--- config.mk ---
export PLATFORM = ihp-sg13g2
export DESIGN_NAME = proximity_sensor
export DESIGN_NICKNAME = d
export VERILOG_FILES = /design/src/rtl/proximity_pkg.sv /design/src/rtl/echo_sync.sv /design/src/rtl/proximity_sensor.sv
export SDC_FILE = /design/constraint.sdc
export NUM_CORES = 1
export LEC_CHECK = 0
export ABC_CLOCK_PERIOD_IN_PS = 2300
export BUFFER_PORTS_ARGS = -buffer_cell sg13g2_buf_4
export CAP_MARGIN = 30
export CORE_MARGIN = 35
export CORE_UTILIZATION = 40
export DETAILED_ROUTE_END_ITERATION = 10
export PLACE_DENSITY_LB_ADDON = 0.05
export SLEW_MARGIN = 10
export SYNTH_ARGS = -nofsm -noshare
export SYNTH_HDL_FRONTEND = slang
export SYNTH_HIERARCHICAL = 1
export SYNTH_SLANG_ARGS = --single-unit
--- constraint.sdc ---
create_clock -name clock -period 2.3 [get_ports clock]
set_clock_uncertainty 0.2 [all_clocks]
set_input_delay 0.575 -clock clock [delete_from_list [all_inputs] [get_ports clock]]
set_output_delay 0.575 -clock clock [all_outputs]
set_load 0.03 [all_outputs]
--- src/rtl/proximity_pkg.sv ---
// Shared constants and state encoding for the ultrasonic ranger controller.
package proximity_pkg;

    localparam int DEF_TRIG_CYCLES    = 500;      // 10 us at 50 MHz
    localparam int DEF_PERIOD_CYCLES  = 3000000;  // 60 ms trigger-to-trigger
    localparam int DEF_THRESH_CYCLES  = 58000;    // ~20 cm
    localparam int DEF_TIMEOUT_CYCLES = 1250000;  // 25 ms
    localparam int DEF_CNT_W          = 22;

    typedef enum logic [1:0] {
        TRIG    = 2'd0,
        WAIT_HI = 2'd1,
        MEASURE = 2'd2,
        HOLD    = 2'd3
    } state_t;

endpackage

--- src/rtl/echo_sync.sv ---
// Two-flop synchronizer for the raw echo pin plus a registered copy
// used to form single-cycle rise/fall strobes on the synchronized level.
module echo_sync (
    input  logic clock,
    input  logic reset_n,
    input  logic echo_in,
    output logic echo_s,
    output logic rise,
    output logic fall
);

    logic s1, s2, s3;

    // metastability chain, then one extra stage for edge detection
    always_ff @(posedge clock or negedge reset_n) begin
        if (!reset_n) begin
            s1 <= 1'b0;
            s2 <= 1'b0;
            s3 <= 1'b0;
        end else begin
            s1 <= echo_in;
            s2 <= s1;
            s3 <= s2;
        end
    end

    assign echo_s = s2;
    assign rise   = s2 & ~s3;
    assign fall   = ~s2 & s3;

endmodule

--- src/rtl/proximity_sensor.sv ---
// HC-SR04-style ranger controller: periodic trigger, echo width
// measurement and a registered "too close" flag for the drive logic.
module proximity_sensor
    import proximity_pkg::*;
#(
    parameter int TRIG_CYCLES    = DEF_TRIG_CYCLES,
    parameter int PERIOD_CYCLES  = DEF_PERIOD_CYCLES,
    parameter int THRESH_CYCLES  = DEF_THRESH_CYCLES,
    parameter int TIMEOUT_CYCLES = DEF_TIMEOUT_CYCLES,
    parameter int CNT_W          = DEF_CNT_W
) (
    input  logic clock,
    input  logic reset_n,
    output logic trig,
    input  logic Echo,
    output logic crash
);

    localparam logic [CNT_W-1:0] TRIG_C   = CNT_W'(TRIG_CYCLES);
    localparam logic [CNT_W-1:0] PER_LAST = CNT_W'(PERIOD_CYCLES - 1);
    localparam logic [CNT_W-1:0] TO_LAST  = CNT_W'(TIMEOUT_CYCLES - 1);
    localparam logic [CNT_W-1:0] TO_C     = CNT_W'(TIMEOUT_CYCLES);
    // The rise cycle is a high cycle already spent in WAIT_HI, so the true
    // pulse width is width+1; comparing against THRESH-1 accounts for it.
    localparam logic [CNT_W-1:0] THR_M1   = CNT_W'(THRESH_CYCLES - 1);

    state_t           state, state_n;
    logic [CNT_W-1:0] pcnt;
    logic [CNT_W-1:0] cnt, cnt_n;
    logic [CNT_W-1:0] width, width_n;
    logic             trig_n, crash_n;
    logic             wrap;
    logic             echo_s, rise, fall;

    echo_sync u_sync (
        .clock   (clock),
        .reset_n (reset_n),
        .echo_in (Echo),
        .echo_s  (echo_s),
        .rise    (rise),
        .fall    (fall)
    );

    assign wrap = (pcnt == PER_LAST);

    // free-running period counter; its wrap restarts the trigger cycle
    always_ff @(posedge clock or negedge reset_n) begin
        if (!reset_n)
            pcnt <= '0;
        else if (wrap)
            pcnt <= '0;
        else
            pcnt <= pcnt + 1'b1;
    end

    // state, counters and registered outputs
    always_ff @(posedge clock or negedge reset_n) begin
        if (!reset_n) begin
            state <= TRIG;
            cnt   <= '0;
            width <= '0;
            trig  <= 1'b0;
            crash <= 1'b0;
        end else begin
            state <= state_n;
            cnt   <= cnt_n;
            width <= width_n;
            trig  <= trig_n;
            crash <= crash_n;
        end
    end

    // next-state and next-output logic
    always_comb begin
        state_n = state;
        cnt_n   = cnt;
        width_n = width;
        trig_n  = 1'b0;
        crash_n = crash;

        case (state)
            TRIG: begin
                if (cnt < TRIG_C) begin
                    trig_n = 1'b1;
                    cnt_n  = cnt + 1'b1;
                end else begin
                    cnt_n   = '0;
                    state_n = WAIT_HI;
                end
            end
            WAIT_HI: begin
                if (rise) begin
                    width_n = '0;
                    cnt_n   = '0;
                    state_n = MEASURE;
                end else if (cnt >= TO_LAST) begin
                    crash_n = 1'b0;
                    cnt_n   = '0;
                    state_n = HOLD;
                end else begin
                    cnt_n = cnt + 1'b1;
                end
            end
            MEASURE: begin
                if (fall) begin
                    crash_n = (width < THR_M1);
                    state_n = HOLD;
                end else if (width >= TO_C) begin
                    // echo stuck high: report no object
                    crash_n = 1'b0;
                    state_n = HOLD;
                end else if (echo_s) begin
                    width_n = width + 1'b1;
                end
            end
            HOLD: begin
                state_n = HOLD;
            end
            default: state_n = TRIG;
        endcase

        // period wrap overrides whatever the FSM was doing
        if (wrap) begin
            state_n = TRIG;
            cnt_n   = '0;
            trig_n  = 1'b0;
        end
    end

endmodule

* Word level (Yosys, flattened, before mapping)
Cells that the tools add are included.
** Cells by class
- Multiplexer cells :: 26
- Bitwise logic cells :: 4
- Reductions and logical operators :: 6
- Equal/unequal tests :: 14
- $lt $le $gt $ge :: 4
- $add $sub $neg :: 3
** Operators by type and width (number)
- $mux 22 :: 9
- $pmux 22 s2 :: 2
- $add 22x1->22 const B :: 3
- $ge 22x21->1 const B :: 2
- $eq 22x22->1 const B :: 1
- $lt 22x16->1 const B :: 1
- $lt 22x9->1 const B :: 1
- $mux 2 :: 6
- $ne 2x2->1 const B :: 5
- $ne 4x4->1 const B :: 2
- $pmux 2 s4 :: 1
- $mux 1 :: 7
- $ne 3x3->1 const B :: 2
- $reduce_and 5->1 :: 1
- $eq 2x2->1 const B :: 2
- $reduce_and 4->1 :: 1
- $reduce_and 3->1 :: 1
- $reduce_bool 3->1 :: 1
- $and 1x1->1 :: 2
- $eq 2x1->1 const B :: 1
- $logic_not 2->1 :: 1
- $ne 2x1->1 const B :: 1
- $not 1->1 :: 2
- $pmux 1 s2 :: 1
- $reduce_bool 2->1 :: 1
** Storage, ports and cells
- Input port bits :: 3
- Word-level logic and storage cells :: 66
- Flip-flop bits (word level) :: 73

* Logic depth before layout (Yosys ltp)
- Word-level depth :: 5
- Gate-level depth with buffers :: 9

* By module
The synthesis kept the hierarchy.
** Modules (own cells, without submodules)
- proximity_sensor :: cells each 430, instances 1, sequential area each 3380.2 sq um, area an instance 6914.7 sq um
- echo_sync :: cells each 5, instances 1, sequential area each 147.0 sq um, area an instance 165.1 sq um

* Least setup slack after synthesis
Ideal clock, no wire load.
- Kind :: register to register
- Start :: register pcnt[0]
- End :: register cnt[10]
- Data required time :: 1.974 ns
- Setup slack :: 0.804 ns
- Setup time :: 0.126 ns
- Stages on the path, launching flop included :: 9
- Data arrival time :: 1.170 ns
- Cells stage by stage :: dfrbpq_1 -> buf_8 -> and4_1 -> nand3_1 -> or3_1 -> buf_2 -> a21oi_1 -> nand3b_1 -> a21oi_1
** On the way
- Cells in the longest elaborated chain, start to end :: 2
** RTL lines
- from (decl) :: line proximity_sensor.sv:28 : logic [CNT_W-1:0] pcnt;
- from (signal assigned) :: line proximity_sensor.sv:53 : pcnt <= pcnt + 1'b1;
- $eq 22x22->1 * :: line proximity_sensor.sv:44 : assign wrap = (pcnt == PER_LAST);
- $reduce_bool 3->1 (no source line) / $mux 22 (equally long branches)
- to (signal assigned) :: line proximity_sensor.sv:66 : cnt <= cnt_n;
- to (decl) :: line proximity_sensor.sv:29 : logic [CNT_W-1:0] cnt, cnt_n;
Mark *: on every way between the ends. The rest lies on a longest branch, timed or not.
A chain may end at the register's enable or synchronous reset.

* Final worst setup path
- Start :: register state[0]
- End :: register cnt[13]
** On the way
- Cells in the longest elaborated chain, start to end :: 3
** RTL lines
- from (decl) :: line proximity_sensor.sv:27 : state_t state, state_n;
- from (signal assigned) :: line proximity_sensor.sv:65 : state <= state_n;
- $eq 2x1->1 / $logic_not 2->1 (equally long branches) :: line proximity_sensor.sv:81 : case (state)
- $pmux 22 s2 :: line proximity_sensor.sv:81
- $mux 22 :: line proximity_sensor.sv:123 : if (wrap) begin
Several ways; a longest one is shown, not always the timed one.

==> metrics <==
pin count of the biggest net entering global routing 17; post-synth net total 438; CTS sink count 72; total routing resource utilization after global routing 3.75%; delay of the slowest cell on the worst path 310 ps; final wirelength 11.0 mm; root buf cell sg13g2_buf_4; effective utilization at floorplan 41.4%; reg-to-reg startpoint state[0]; Antenna Nets Post-Route 0; CTS H-tree lvls 4; antenna diode count 0; number of distinct library cell variants in the gate-level netlist after synthesis 32; core occupancy in the finished layout 44.2%; post-synthesis average cell area 16.3 um2; post-CTS setup-driven buffer insertion count 0; Top Ports 5; Worst R2R End cnt[13]; Final Wtd Congestion 0.471; Bufs and invs on worst path 1; cell family contributing the most delay on the critical path simple AND/OR/NAND/NOR gates; total negative slack 0 ps; Worst Max-Slew Pin Slew 376 ps; CTS tree built; overflow left after global routing 0; violations in the final reports hold timing, fanout limit; Critical Path End Type flop; synthesized cell area 7080 um2; number of max-slew violations in the final report 0; highest fanout seen on the critical path 8; Tapcells 0; total routed wire length on the Metal2 layer 5.89 mm; relative max-transition margin 85.0%; category of the worst setup path launch point flop; die width 203 um; total number of vias 2993; VDD IR-drop max 4.32 mV; number of antenna violations at the first check in global routing 0; DP Wirelength 8.26 mm; mean routed wirelength per cell 23.5 um; area inside the core boundary 17100 um2; Syn-to-layout area delta 6.69%; Arr. time, crit path 1800 ps; Clock Path Buffers 2; vertical extent of the die 203 um; remaining design rule violation count 0; number of DRC markers after the initial detailed-route iteration 106; Synth warnings 4; cell with the most instances on the worst path sg13g2_nor2b_1; Fmax achieved 556 MHz; most used flip-flop cell after synthesis sg13g2_dfrbpq_1; standard-cell rows 34; length of routed Metal4 wiring 73 um; area of the die 41200 um2; number of maximum-capacitance constraint violations 0; Avg Vias per Cell 6.38; end point of the critical path cnt[13]; share of synthesized area occupied by flip-flops and latches 49.8%; CP startpoint state[0]; Setup CP Type flop to flop; Port Buffer Count 4; slowest stage cell, crit path sg13g2_nand4_1; clock insertion delay at the later pin of the skew report 330 ps; Mapped Cells 435; number of cells on the critical path 7; worst path cell trace nor2b_1, nor2b_1, nand4_1, nand2_1, o21ai_1, buf_1, a21oi_1; CTS hold repair buffers 0; via count of the first global-routing pass 3178; final worst hold slack -1.33 ps; fill count 1049; Req. time, crit path 2300 ps; P per Cell Area 342 nW/um2; Inserted Clock Buffers 17; Setup violations, final 0; class of the tightest hold or removal check flop to flop; Worst Reg2Reg Path Length in Cells 7; Pre-Repair DR Iteration Count 4; unrepaired setup endpoints after global routing false; global-route wire length before repair 18.7 mm; share of final-layout standard cells stronger than drive strength 1 5.76%; wire length on Metal3 5.06 mm; count of instances resized after the clock tree is built 0; Final nets 466; count of endpoints failing hold in the final timing report 1; shortest period the worst path allows 1800 ps; leakage power of the design 623 nW; number of max-fanout violations in the final report 1; clock input transition at the sequential cells of the worst setup and hold paths 30 ps; post-route fraction of the period consumed by the critical path 78.1%; register bit total from synthesis 72; result of the run finished, violations left; register-to-register setup slack 500 ps
==> per-stage QoR <==
stage | total power [W] | instance area [um2] | instances | hold slack, ps | setup slack, ps
final | 0.00258 | 7550 | 469 | -1.33 | 503
after global routing | 0.00266 | 7550 | 469 | 6.10 | 271
after CTS | 0.00261 | 7550 | 469 | 2.99 | 494
after detailed placement | 0.00172 | 7120 | 444 | -6.44 | 512
after global placement | 0.00172 | 7120 | 444 | 10.5 | 529
after floorplan | 0.00170 | 7080 | 435 | -16.4 | 804
==> per-layer routing <==
| layer | global-route usage (%) | up-vias | share of wire, % |
|---|---|---|---|
| Metal5 | 0 | - | 0 |
| Metal4 | 0 | 0 | 0.66 |
| Metal3 | 6.46 | 22 | 46 |
| Metal2 | 8.75 | 1345 | 53 |
| Metal1 | - | 1626 | - |
==> logic make-up after synthesis <==
family / after synthesis / synth area share, %
AND/OR/NAND/NOR: 212 / 27.5
flip-flops: 72 / 49.8
AO/OA/AOI/OAI: 69 / 9.53
buffers and inverters: 41 / 4.48
XOR/XNOR: 37 / 7.59
multiplexers: 4 / 1.03
==> cell usage after synthesis (10+ instances only) <==
cell type	count	share of area, %
sg13g2_a21oi_1	34	4.4
sg13g2_and2_1	14	1.8
sg13g2_buf_1	10	1.0
sg13g2_dfrbpq_1	72	50
sg13g2_inv_1	21	1.6
sg13g2_nand2_1	31	3.2
sg13g2_nand3_1	33	4.2
sg13g2_nand4_1	22	3.4
sg13g2_nor2_1	51	5.2
sg13g2_nor2b_1	10	1.3
sg13g2_o21ai_1	24	3.1
sg13g2_xnor2_1	25	5.1
sg13g2_xor2_1	12	2.5
==> registers in the layout, indices dropped and copies added (netlist names) <==
name,flops
crash,1
pcnt,22
width,22
state,2
u_sync/s3,1
trig,1
u_sync/s1,1
u_sync/echo_s,1
cnt,21
==> where the power goes <==
| part | total [W] | internal [W] | switching [W] |
|---|---|---|---|
| clock | 0.000877 | 0.000534 | 0.000343 |
| combinational | 0.0000260 | 0.00000664 | 0.0000193 |
| sequential | 0.00168 | 0.00168 | 0.00000117 |
==> worst min-delay path by stage <==
| stage | startpoint | end | slack [ps] | cells past startpoint |
|---|---|---|---|---|
| after CTS | u_sync/s1 | u_sync/echo_s | 3 | 0 |
| final | u_sync/s1 | u_sync/echo_s | -1 | 0 |
| after global routing | u_sync/s1 | u_sync/echo_s | 6 | 0 |
| after floorplan | u_sync/s1 | u_sync/echo_s | -20 | 0 |
| after global placement | u_sync/s1 | u_sync/echo_s | 10 | 0 |
| after detailed placement | u_sync/s1 | u_sync/echo_s | -6 | 0 |
==> layout make-up <==
cell class                 instances  area, um2  area share (%)
sequential                        72       3530            46.7
multi-input combinational        322       3240            42.8
clock buffer                      17        392            5.19
timing repair buffer              29        241            3.19
inverter                          21        114            1.51
clock inverter                     8       43.5           0.577
==> cells in the final DEF, fill, tap and decap left out, drive strengths merged, types with 5 or more instances in the layout <==
cell    Yosys  layout
buf        20      46
a21o        6       6
nor3       10      10
xor2       12      12
nand3      33      33
nor4       11      11
or2         6       6
nor2       51      51
xnor2      25      25
and4        5       5
dfrbpq     72      72
and2       14      14
nand3b      6       6
nand4      22      22
o21ai      24      24
a21oi      35      35
nand2      32      32
nor2b      10      10
inv        21      29
(Power assumes the default switching activity.)
